===== config.mk =====
export PLATFORM = ihp-sg13g2
export DESIGN_NAME = csr_lock_table_flat
export DESIGN_NICKNAME = d
export VERILOG_FILES = /design/src/rtl/config_pkg.sv /design/src/rtl/csr_lock_table_if.sv /design/src/rtl/csr_lock_entry.sv /design/src/rtl/csr_lock_table.sv /design/src/flat_wrapper.sv
export SDC_FILE = /design/constraint.sdc
export NUM_CORES = 1
export LEC_CHECK = 0
export BUFFER_PORTS_ARGS = -buffer_cell sg13g2_buf_4
export CORE_ASPECT_RATIO = 0.6
export CORE_MARGIN = 20
export CORE_UTILIZATION = 57
export CTS_BUF_LIST = sg13g2_buf_8 sg13g2_buf_16
export DETAILED_ROUTE_END_ITERATION = 12
export PLACE_DENSITY = 0.79
export SETUP_SLACK_MARGIN = 0.2
export SLEW_MARGIN = 20
export SYNTH_ARGS = -nofsm -noshare
export SYNTH_HDL_FRONTEND = slang
export SYNTH_HIERARCHICAL = 1
export SYNTH_SLANG_ARGS = --single-unit

===== constraint.sdc =====
create_clock -name clk -period 6.7 [get_ports clk]
set_clock_uncertainty 0.2 [all_clocks]
set_input_delay 1.34 -clock clk [delete_from_list [all_inputs] [get_ports clk]]
set_output_delay 1.34 -clock clk [all_outputs]
set_load 0.005 [all_outputs]

===== src/rtl/config_pkg.sv =====
// Shared CSR lock-table types.
// The command word overlays csr_wdata[15:0].
package config_pkg;

  localparam int CmdAddrW = 12;

  typedef enum logic [1:0] {
    MODE_NONE    = 2'b00,
    MODE_WR      = 2'b01,
    MODE_ACC     = 2'b10,
    MODE_ACC_ALT = 2'b11
  } csr_lock_mode_t;

  typedef enum logic [1:0] {
    OP_ADD    = 2'b00,
    OP_REMOVE = 2'b01,
    OP_CLEAR  = 2'b10,
    OP_LOCK   = 2'b11
  } csr_lock_op_t;

  typedef struct packed {
    csr_lock_op_t          op;
    csr_lock_mode_t        mode;
    logic [CmdAddrW-1:0]   addr;
  } csr_lock_cmd_t;

endpackage


===== src/rtl/csr_lock_table_if.sv =====
// CSR access bus seen by the lock table,
// plus its status outputs.
interface csr_lock_table_if #(
  parameter int Entries   = 8,
  parameter int AddrWidth = 12
);
  localparam int CntW = $clog2(Entries) + 1;

  logic                 csr_enable;
  logic [AddrWidth-1:0] csr_addr;
  logic                 csr_is_write;
  logic [31:0]          csr_wdata;
  logic                 csr_enable_out;
  logic                 violation;
  logic [AddrWidth-1:0] violation_addr;
  logic [CntW-1:0]      count;
  logic                 full;
  logic                 locked;
  logic                 cmd_err;

  modport master (
    output csr_enable, csr_addr, csr_is_write, csr_wdata,
    input  csr_enable_out, violation, violation_addr,
    input  count, full, locked, cmd_err
  );

  modport slave (
    input  csr_enable, csr_addr, csr_is_write, csr_wdata,
    output csr_enable_out, violation, violation_addr,
    output count, full, locked, cmd_err
  );

endinterface


===== src/rtl/csr_lock_entry.sv =====
// One lock entry: valid/addr/mode registers,
// target match for commands and access block.
module csr_lock_entry
  import config_pkg::*;
#(
  parameter int AddrWidth = 12
) (
  input  logic                 clk,
  input  logic                 reset,
  input  logic                 set_i,
  input  logic                 clr_i,
  input  logic [AddrWidth-1:0] addr_i,
  input  csr_lock_mode_t       mode_i,
  input  logic [AddrWidth-1:0] look_addr_i,
  input  logic                 look_wr_i,
  output logic                 valid_o,
  output logic                 tgt_hit_o,
  output logic                 block_o
);

  logic                 valid_q;
  logic [AddrWidth-1:0] addr_q;
  csr_lock_mode_t       mode_q;
  logic                 hit;
  logic                 acc_mode;

  always_ff @(posedge clk or negedge reset) begin
    if (!reset) begin
      valid_q <= 1'b0;
      addr_q  <= '0;
      mode_q  <= MODE_NONE;
    end else if (set_i) begin
      valid_q <= 1'b1;
      addr_q  <= addr_i;
      mode_q  <= mode_i;
    end else if (clr_i) begin
      valid_q <= 1'b0;
    end
  end

  assign hit       = valid_q && (addr_q == look_addr_i);
  assign acc_mode  = (mode_q == MODE_ACC) ||
                     (mode_q == MODE_ACC_ALT);
  assign block_o   = hit && (acc_mode || look_wr_i);
  assign tgt_hit_o = valid_q && (addr_q == addr_i);
  assign valid_o   = valid_q;

endmodule


===== src/rtl/csr_lock_table.sv =====
// CSR access-lock table: gates csr_enable and
// executes ADD/REMOVE/CLEAR/LOCK commands.
module csr_lock_table
  import config_pkg::*;
#(
  parameter int                   Entries   = 8,
  parameter int                   AddrWidth = 12,
  parameter logic [AddrWidth-1:0] CmdAddr   = 'h4FF
) (
  input logic             clk,
  input logic             reset,
  csr_lock_table_if.slave bus
);

  localparam int CntW = $clog2(Entries) + 1;

  csr_lock_cmd_t        cmd;
  logic [AddrWidth-1:0] tgt;
  logic [Entries-1:0]   valid, tgt_hit, block;
  logic [Entries-1:0]   set, clr, ff;
  logic                 ff_any, present;
  logic                 cmd_wr, cmd_go, blocked;
  logic                 is_add, is_rem, is_clr, is_lock;
  logic                 add_bad, add_ok, add_err;
  logic [CntW-1:0]      count_q, count_d;
  logic                 locked_q, cmd_err_q, viol_q;
  logic [AddrWidth-1:0] viol_addr_q;
  logic                 unused_wdata;

  assign cmd          = csr_lock_cmd_t'(bus.csr_wdata[15:0]);
  assign unused_wdata = ^bus.csr_wdata[31:16];
  assign tgt          = AddrWidth'(cmd.addr);

  assign cmd_wr  = bus.csr_enable && bus.csr_is_write &&
                   (bus.csr_addr == CmdAddr);
  assign cmd_go  = cmd_wr && !locked_q;
  // Once frozen, command writes are themselves blocked.
  assign blocked = (|block) || (cmd_wr && locked_q);

  assign is_add  = cmd_go && (cmd.op == OP_ADD);
  assign is_rem  = cmd_go && (cmd.op == OP_REMOVE);
  assign is_clr  = cmd_go && (cmd.op == OP_CLEAR);
  assign is_lock = cmd_go && (cmd.op == OP_LOCK);

  assign present = |tgt_hit;
  assign add_bad = (cmd.mode == MODE_NONE) || (tgt == CmdAddr);
  assign add_ok  = is_add && !add_bad && (present || ff_any);
  assign add_err = is_add && !add_ok;

  always_comb begin
    ff = '0;
    for (int i = Entries - 1; i >= 0; i--) begin
      if (!valid[i]) ff = Entries'(1) << i;
    end
  end
  assign ff_any = |ff;

  assign set = add_ok ? (present ? tgt_hit : ff) : '0;
  assign clr = is_clr ? '1 : (is_rem ? tgt_hit : '0);

  for (genvar i = 0; i < Entries; i++) begin : g_ent
    csr_lock_entry #(
      .AddrWidth(AddrWidth)
    ) u_ent (
      .clk        (clk),
      .reset      (reset),
      .set_i      (set[i]),
      .clr_i      (clr[i]),
      .addr_i     (tgt),
      .mode_i     (cmd.mode),
      .look_addr_i(bus.csr_addr),
      .look_wr_i  (bus.csr_is_write),
      .valid_o    (valid[i]),
      .tgt_hit_o  (tgt_hit[i]),
      .block_o    (block[i])
    );
  end

  always_comb begin
    count_d = count_q;
    unique case (1'b1)
      is_clr:               count_d = '0;
      is_rem && present:    count_d = count_q - CntW'(1);
      add_ok && !present:   count_d = count_q + CntW'(1);
      default: ;
    endcase
  end

  always_ff @(posedge clk or negedge reset) begin
    if (!reset) begin
      count_q     <= '0;
      locked_q    <= 1'b0;
      cmd_err_q   <= 1'b0;
      viol_q      <= 1'b0;
      viol_addr_q <= '0;
    end else begin
      count_q <= count_d;
      viol_q  <= bus.csr_enable && blocked;
      if (is_lock) locked_q <= 1'b1;
      if (add_err) cmd_err_q <= 1'b1;
      if (bus.csr_enable && blocked) viol_addr_q <= bus.csr_addr;
    end
  end

  assign bus.csr_enable_out = bus.csr_enable && !blocked;
  assign bus.violation      = viol_q;
  assign bus.violation_addr = viol_addr_q;
  assign bus.count          = count_q;
  assign bus.full           = (count_q == CntW'(Entries));
  assign bus.locked         = locked_q;
  assign bus.cmd_err        = cmd_err_q;

endmodule


===== src/flat_wrapper.sv =====
// flat-port wrapper written by rule: the top's interface ports become plain ports
module csr_lock_table_flat import config_pkg::*;
#(
  parameter int                   Entries   = 8,
  parameter int                   AddrWidth = 12,
  parameter logic [AddrWidth-1:0] CmdAddr   = 'h4FF
)
  (clk, reset, bus_csr_enable, bus_csr_addr, bus_csr_is_write, bus_csr_wdata, bus_csr_enable_out, bus_violation, bus_violation_addr, bus_count, bus_full, bus_locked, bus_cmd_err);
  csr_lock_table_if #(.Entries(Entries), .AddrWidth(AddrWidth)) bus_i ();
  input logic clk;
  input logic reset;
  input wire logic [$bits(bus_i.csr_enable)-1:0] bus_csr_enable;
  input wire logic [$bits(bus_i.csr_addr)-1:0] bus_csr_addr;
  input wire logic [$bits(bus_i.csr_is_write)-1:0] bus_csr_is_write;
  input wire logic [$bits(bus_i.csr_wdata)-1:0] bus_csr_wdata;
  output wire logic [$bits(bus_i.csr_enable_out)-1:0] bus_csr_enable_out;
  output wire logic [$bits(bus_i.violation)-1:0] bus_violation;
  output wire logic [$bits(bus_i.violation_addr)-1:0] bus_violation_addr;
  output wire logic [$bits(bus_i.count)-1:0] bus_count;
  output wire logic [$bits(bus_i.full)-1:0] bus_full;
  output wire logic [$bits(bus_i.locked)-1:0] bus_locked;
  output wire logic [$bits(bus_i.cmd_err)-1:0] bus_cmd_err;
  assign bus_i.csr_enable = bus_csr_enable;
  assign bus_i.csr_addr = bus_csr_addr;
  assign bus_i.csr_is_write = bus_csr_is_write;
  assign bus_i.csr_wdata = bus_csr_wdata;
  assign bus_csr_enable_out = bus_i.csr_enable_out;
  assign bus_violation = bus_i.violation;
  assign bus_violation_addr = bus_i.violation_addr;
  assign bus_count = bus_i.count;
  assign bus_full = bus_i.full;
  assign bus_locked = bus_i.locked;
  assign bus_cmd_err = bus_i.cmd_err;
  csr_lock_table #(.Entries(Entries), .AddrWidth(AddrWidth), .CmdAddr(CmdAddr)) u_core (.clk(clk), .reset(reset), .bus(bus_i));
endmodule

After elaboration in Yosys (flattened, before gate mapping)
Index checks and enable logic that the tools add are counted.

Muxes and demuxes: 29. Bitwise gates (word level): 0. Div/mod/pow operators: 0. Eq/ne operators: 38. Shift operators: 0. Order comparisons: 0. Reductions and logical operators: 77. $add $sub $neg: 2. $mul: 0.

Operators by type and width (count): equality test 12 bit (16); two-way mux 8 bit (12); logical AND 1 bit (39); equality test 2 bit (second input constant) (18); equality test 12 x 11 -> 1 bit (second input constant) (2); OR reduction 8 bit (3); logical OR 1 bit (19); two-way mux 1 bit (16); nonzero test 2 bit (8); case mux 4 bit (3 select lines) (1); logical NOT 1 bit (5); adder 4 x 1 -> 4 bit (second input constant) (1); equality test 4 bit (second input constant) (1); logical NOT 2 bit (2); subtractor 4 x 1 -> 4 bit (second input constant) (1); nonzero test 3 bit (1); equality test 2 x 1 -> 1 bit (second input constant) (1).

Output and inout bits: 21. ROM bits: 0. Bits of input ports: 48. Memories: 0. Flip-flop bits (word level): 139. Word-level logic and storage cells: 175. Bits in latches: 0. Bits in writable memories: 0.

Longest topological paths before layout
Gate-level depths: netlist (run 1).

Depth in word-level cells: 13. Depth in mapped cells: 14. Depth with buffers taken out: 10.

Modules after synthesis
The synthesis (run 1) kept the hierarchy.

Modules (own cells, without submodules): csr_lock_entry (area an instance 1453.3 um^2, cells an instance 66, seq. area each 685.8 um^2, instances 8); csr_lock_table (area an instance 2280.7 um^2, cells an instance 157, seq. area each 930.8 um^2, instances 1).

Least setup slack after synthesis (run 1)
Ideal clock, no wire load.

Path type: input to output. Start: input port bus_csr_addr[4]. End: output port bus_csr_enable_out. Setup slack: 3.256 ns. Path buffers: 0. Cell stages on the path: 6. Required time: 5.160 ns. Data arrival time: 1.904 ns. Path through: nand4_1 > or4_1 > nor3_1 > nand2_1 > nand3_1 > nor2_1.

Longest elaborated chain between the ends: 7. Elaborated cells between the ends (all ways): 31. Classes of those cells: 9 x eq/ne; 22 x reduce/logical.

Ends and longest elaborated chain: start: declaration (RTL line flat_wrapper.sv:13) `input wire logic [$bits(bus_i.csr_addr)-1:0] bus_csr_addr;`; equality test 12 bit (RTL line csr_lock_entry.sv:41) `assign hit = valid_q && (addr_q == look_addr_i);`; logical AND 1 bit (RTL line csr_lock_entry.sv:41); logical AND 1 bit (RTL line csr_lock_entry.sv:44) `assign block_o = hit && (acc_mode || look_wr_i);`; OR reduction 8 bit (RTL line csr_lock_table.sv:38) `assign blocked = (|block) || (cmd_wr && locked_q);`; logical OR 1 bit (*) (RTL line csr_lock_table.sv:38); logical NOT 1 bit (*) (RTL line csr_lock_table.sv:105) `assign bus.csr_enable_out = bus.csr_enable && !blocked;`; logical AND 1 bit (*) (RTL line csr_lock_table.sv:105); end: declaration (RTL line flat_wrapper.sv:16) `output wire logic [$bits(bus_i.csr_enable_out)-1:0] bus_csr_enable_out;`.

Every way passes the cells marked *; elsewhere a longest branch is shown, timed or not.

Worst setup path after layout (run 1)
Start: input port bus_csr_addr[0]. End: output port bus_csr_enable_out.

Longest elaborated chain between the ends: 7. Elaborated cells between the ends (all ways): 31. Classes of those cells: 9 x eq/ne; 22 x reduce/logical.

Ends and longest elaborated chain: equality test 12 bit (RTL line csr_lock_entry.sv:41); logical AND 1 bit (RTL line csr_lock_entry.sv:41); logical AND 1 bit (RTL line csr_lock_entry.sv:44); via u_core.block[4] (RTL line csr_lock_table.sv:19) `logic [Entries-1:0] valid, tgt_hit, block;`; OR reduction 8 bit (RTL line csr_lock_table.sv:38); logical OR 1 bit (RTL line csr_lock_table.sv:38); logical NOT 1 bit (RTL line csr_lock_table.sv:105); logical AND 1 bit (RTL line csr_lock_table.sv:105).

The timed path passes the listed nets, and every way through them passes these cells.

==> out/metrics.yaml, run 1 <==
timing.critical_path.slowest_stage_cell: "sg13g2_buf_1"
clk_path_buf_depth: 3
postCtsHoldBufs: 0
final_cell_area_mm2: 0.01638
worst_skew_pair.late_latency_ns: 0.37
die_x_um: 241.7
setup.worst_path.end_class: "primary output"
gp_congestion: 0.4891
drt_pass1_iterations: 4
power.density_mw_per_mm2: 131.6
yosys-top-cells-area: "sg13g2_dfrbpq_1, sg13g2_xnor2_1, sg13g2_mux2_1"
antenna_cells_inserted: 0
worst_hold_path_type: "flip-flop to flip-flop"
ir_drop_v: 0.002944
post-synth-top-area-cell: "sg13g2_dfrbpq_1"
timing.critical_path.mode_cell: "sg13g2_buf_4"
worst_setup_path_start_kind: "input port"
dp_slack_ns: 2.392
cts.root.buffer_cell: "sg13g2_buf_8"
cts_num_sinks: 131
post_synth_num_cell_types: 29
violated_checks: "max-fanout violations"
via_count_of_the_routed_design: 5580
ys_seq_elements: 131
pin_count_of_the_biggest_net_entering_global_routing: 17
route.antenna.remaining_nets: 0
syn-mean-instance-area_um2: 20.30
cts.clk_slew.worst_paths_ns: 0.02
antenna_found_initial: 0
setup_tns_ns: 0
most-common-layout-cells: "sg13g2_xnor2_1, sg13g2_dfrbpq_1, sg13g2_mux2_1, sg13g2_buf_1, sg13g2_buf_4"
grt_util_all_layers: 0.09741
path_buf_inv: 3
route.detailed.wl_per_inst_um: 33.62
finalSetupViolations: 0
post-route-period-util: 0.6200
layout-drive-gt1-share: 0.1504
ctsResizeCount: 0
die_area_mm2: 0.03891
tightestPinTransition_ns: 0.4133
ys_seq_area_frac: 0.4614
timing.critical_path.arrival_ns: 2.61
fin_hold_ws_ns: 0.08351
slowest_delay_ns: 0.29
routedLengthmetal2_um: 14390
setup_slack_ns: 2.546
metal3_wirelength_um: 13140
yosys.area.top_type_share: 0.4614
critical_path_class: "input port to primary output"
max_fo_critical_path: 8
post_synth_instance_area_mm2: 0.01391
worstPathRequired_ns: 5.16
grt_overflow: 0
min_period_ns: 4.154
crit_path_cell_trace: "buf_4 > buf_1 > xnor2_1 > nand4_1 > nor4_2 > nor4_1 > nand3_1 > nor2_1 > buf_4"
htree_depth: 5
placementRows: 31
ys_dominant_reg_cell: "sg13g2_dfrbpq_1"
syn_inst: 685
max_freq_mhz: 240.7
rsz_0062_raised_after_global_routing: "no"
total_power_mw: 2.157
placedInstanceArea_mm2: 0.01486
top_layer_used: "Metal5"
top_level_ports: 69
finish.net_count: 885
vias_per_cell: 6.659
cts_setup_buffers: 0
drt_iter0_drc: 261
hold_fails_final_rpt: 0
floorplan.tapcells: 0
dpl.hpwl_um: 21440
drc: 0
first_global_vias: 6066
metal4RoutedLength_um: 630
core_area_mm2: 0.02357
layout.filler_cells: 1009
starting_density_of_the_core: 0.5901
synth.yosys.warnings: 12
synth_net_count: 733
area_growth_pct: 17.80
drt-total-wl_um: 28170
mostFrequentLayoutCell: "sg13g2_xnor2_1"
path_delay_family: "simple AND/OR/NAND/NOR gates"
cts_tree: "done"
grt_first_pass_wirelength_um: 43930
drv_fanout: 1
max_cap_viol: 0
register_to_register_setup_slack_ns: 3.99
report.final.slew_viol_count: 0
power.static_leakage_nw: 578.6
max_slew_margin: 0.8352
buffer_ports.inserted: 52
die_h_um: 161.0
status: "complete, but fails checks"
cts_made_buffers: 49
metrics by stage:
stage | std cells | utilization
2_1_floorplan | 685 | -
3_3_place_gp | 786 | 0.6306
3_5_place_dp | 786 | 0.6306
4_1_cts | 838 | 0.6951
5_1_grt | 838 | 0.6951
6_report | 838 | 0.6951
final cells by class:
class,count,area (um^2),area share
Timing Repair Buffer,122,1263,0.07708
Inverter,19,103.4,0.006313
Multi-Input combinational cell,514,7078,0.4321
Clock buffer,49,1504,0.09182
Clock inverter,3,16.33,0.0009968
Sequential cell,131,6418,0.3917
cells by family after synthesis:
kind of cell,count (synthesis),share of synthesized area
xor gates and xnor gates,194,0.2025
and+or+nand+nor,167,0.1259
DFF,131,0.4614
muxes,118,0.1550
buffers and inverters,40,0.02962
AOI/OAI and AO/OA,35,0.02557
where the power goes:
| part | internal [mW] | total [mW] | switching (mW) |
|---|---|---|---|
| Combinational | 0.0346 | 0.0920 | 0.0573 |
| Clock | 0.708 | 1.01 | 0.297 |
| Sequential | 1.06 | 1.06 | 0.0000638 |
| Total | 1.80 | 2.16 | 0.355 |
flip-flops by register name, indices dropped and copies added, names as in the netlist:
register	count
u_core/bus.violation	1
u_core/g_ent.u_ent/addr_q	96
u_core/g_ent.u_ent/valid_o	8
u_core/bus.count	4
u_core/g_ent.u_ent/mode_q	8
u_core/bus.violation_addr	12
u_core/bus.locked	1
u_core/bus.cmd_err	1
per-layer routing:
metal | vias up | GRT usage
Metal1 | 2789 | -
Metal2 | 2666 | 0.2336
Metal3 | 123 | 0.1632
Metal4 | 2 | 0.0004516
Metal5 | - | 0
worst paths after layout:
path                       cells past startpoint                         endpoint                             from
hold reg to reg                                1               u_core/bus.cmd_err               u_core/bus.cmd_err
setup / recovery                               9               bus_csr_enable_out                  bus_csr_addr[0]
hold / removal                                 1               u_core/bus.cmd_err               u_core/bus.cmd_err
max in group asynchronous                      6    u_core/bus.violation_addr[10]                            reset
setup reg to reg                              11  u_core/g_ent[4].u_ent/addr_q[0]  u_core/g_ent[5].u_ent/addr_q[2]
min in group asynchronous                      1  u_core/g_ent[3].u_ent/addr_q[1]                            reset
synthesized netlist by cell type (11+ instances only):
library cell,n
sg13g2_xnor2_1,194
sg13g2_dfrbpq_1,131
sg13g2_mux2_1,110
sg13g2_nand4_1,37
sg13g2_nand2_1,29
sg13g2_nor2_1,25
sg13g2_nand3_1,23
sg13g2_inv_1,19
sg13g2_nor4_2,17
sg13g2_a21oi_1,14
sg13g2_nand2b_1,11
worst register-to-register path, stage delays in order, from the launching register on:
cell and delay [ns]:
sg13g2_dfrbpq_1 0.22, sg13g2_xnor2_1 0.12, sg13g2_nand4_1 0.21, sg13g2_nor4_2 0.29, sg13g2_nor4_2 0.13, sg13g2_nand3b_1 0.09
sg13g2_nor2b_1 0.05, sg13g2_nand2b_1 0.10, sg13g2_or3_1 0.28, sg13g2_nor2_1 0.38, sg13g2_buf_1 0.30, sg13g2_mux2_1 0.22
Note: power is estimated with default switching activity, not from simulation.
==> run 2: changes to the inputs <==
==> constraint.sdc (replaced) <==
create_clock -name clk -period 4.03 [get_ports clk]
set_clock_uncertainty 0.2 [all_clocks]
set_input_delay 0.806 -clock clk [delete_from_list [all_inputs] [get_ports clk]]
set_output_delay 0.806 -clock clk [all_outputs]
set_load 0.005 [all_outputs]
==> out/metrics.yaml, run 2 (synthesized netlist as in run 1, its figures left out) <==
status: "complete, but fails checks"
violated_checks: "max-fanout violations"
routedLengthmetal2_um: 14130
p_sw_frac: 0.1651
die_x_um: 241.7
placementRows: 31
die_h_um: 161.0
power.switching_mw: 0.5927
hold_fails_final_rpt: 0
timing.critical_path.mode_cell: "sg13g2_buf_4"
drc: 0
grt_first_pass_wirelength_um: 43530
largest_register_ff_count: 96
ctsResizeCount: 0
grt_overflow: 0
placedInstanceArea_mm2: 0.01498
area_growth_pct: 18.62
route.antenna.remaining_nets: 0
post-route-period-util: 0.7844
gp_congestion: 0.4914
layout.filler_cells: 979
timing.critical_path.slowest_stage_cell: "sg13g2_buf_1"
top_level_ports: 69
tightestPinTransition_ns: 0.4937
cts_num_sinks: 131
worst_skew_pair.late_latency_ns: 0.37
drt-total-wl_um: 28170
p_int_mw: 2.996
power.static_leakage_nw: 574.9
worst_r2r_startpoint: "u_core/g_ent[7].u_ent/addr_q[7]"
min_from: "u_core/bus.cmd_err"
core_area_mm2: 0.02357
final_core_util: 0.7000
antenna_found_initial: 0
layout-drive-gt1-share: 0.1586
setup_slack_ns: 0.8688
top_register: "u_core/g_ent.u_ent/addr_q"
rsz_0062_raised_after_global_routing: "no"
route.detailed.wl_per_inst_um: 33.34
critical_path_start: "bus_csr_addr[0]"
max_slew_margin: 0.8031
crit_path_cell_trace: "buf_4 > buf_1 > xnor2_1 > nand4_1 > nor4_2 > nor4_1 > nand3_1 > nor2_1 > buf_4"
ir_drop_v: 0.004924
finish.net_count: 892
worst_hold_path_type: "flip-flop to flip-flop"
worst_setup_path_start_kind: "input port"
drv_fanout: 1
setup_tns_ns: 0
die_area_mm2: 0.03891
share_of_power_burned_in_combinational_logic: 0.043
mostFrequentLayoutCell: "sg13g2_xnor2_1"
dp_slack_ns: 0.5449
slowest_delay_ns: 0.31
final_cell_area_mm2: 0.01650
metal3_wirelength_um: 13400
cts_made_buffers: 49
clk_path_buf_depth: 3
report.final.slew_viol_count: 0
cts.root.buffer_cell: "sg13g2_buf_8"
power.density_mw_per_mm2: 217.6
via_count_of_the_routed_design: 5590
min_period_ns: 3.161
cts_tree: "done"
first_global_vias: 6049
timing.critical_path.arrival_ns: 2.16
floorplan.tapcells: 0
fin_hold_ws_ns: 0.09094
starting_density_of_the_core: 0.5901
pin_count_of_the_biggest_net_entering_global_routing: 17
setup.worst_path.end_class: "primary output"
path_delay_family: "simple AND/OR/NAND/NOR gates"
finalSetupViolations: 0
cts.clk_slew.worst_paths_ns: 0.03
buffer_ports.inserted: 52
vias_per_cell: 6.615
p_clk_frac: 0.466
max_freq_mhz: 316.3
path_buf_inv: 3
cts_setup_buffers: 0
max_cap_viol: 0
worstPathRequired_ns: 3.02
antenna_cells_inserted: 0
dpl.hpwl_um: 21800
seq_power_share: 0.491
drt_iter0_drc: 283
most-common-layout-cells: "sg13g2_xnor2_1, sg13g2_dfrbpq_1, sg13g2_mux2_1, sg13g2_buf_1, sg13g2_buf_4"
metal4RoutedLength_um: 643
critical_path_class: "input port to primary output"
postCtsHoldBufs: 0
max_fo_critical_path: 8
htree_depth: 5
drt_pass1_iterations: 4
grt_util_all_layers: 0.09741
## run 2: cell types whose count changed in the layout (fill, tap and decap cells not counted)
cell / previous run / this run
sg13g2_buf_2: 0 / 4
sg13g2_buf_8: 33 / 36
sg13g2_buf_1: 70 / 69
sg13g2_buf_4: 52 / 53
## run 2: power by group through the flow
stage	sequential (mW)	clock (mW)	combinational, mW
6_report	1.76	1.67	0.155
5_1_grt	1.76	1.74	0.169
4_1_cts	1.76	1.67	0.155
3_5_place_dp	1.78	0	0.153
3_3_place_gp	1.78	0	0.147
2_1_floorplan	1.78	0	0.0517
## run 2: worst paths after layout
check	end	slack [ns]	cells after the start
setup / recovery	bus_csr_enable_out	0.87	9
hold / removal	u_core/bus.cmd_err	0.09	1
setup reg to reg	u_core/g_ent[2].u_ent/addr_q[6]	1.43	11
hold reg to reg	u_core/bus.cmd_err	0.09	1
max in group asynchronous	u_core/g_ent[0].u_ent/addr_q[0]	2.20	5
min in group asynchronous	u_core/g_ent[1].u_ent/addr_q[1]	0.44	1
## run 2: area by class of cell
| type | instances | area (um^2) | share of cell area |
|---|---|---|---|
| Multi-Input combinational cell | 514 | 7078 | 0.4291 |
| Sequential cell | 131 | 6418 | 0.3890 |
| Clock buffer | 49 | 1504 | 0.09118 |
| Timing Repair Buffer | 129 | 1377 | 0.08348 |
| Inverter | 19 | 103.4 | 0.006269 |
| Clock inverter | 3 | 16.33 | 0.0009899 |
## run 2: layer usage
layer   vias to the layer above  share of wire  GRT usage
Metal5                        -              0          0
Metal4                        0          0.023  0.0005645
Metal3                      121           0.48     0.1659
Metal2                     2646           0.50     0.2300
Metal1                     2823              -          -
## run 2: through the flow
step                power (mW)  std cells
detailed placement       1.928        793
CTS                      3.589        845
floorplan                1.828        685
global route             3.666        845
finish                   3.590        845
global placement         1.922        793
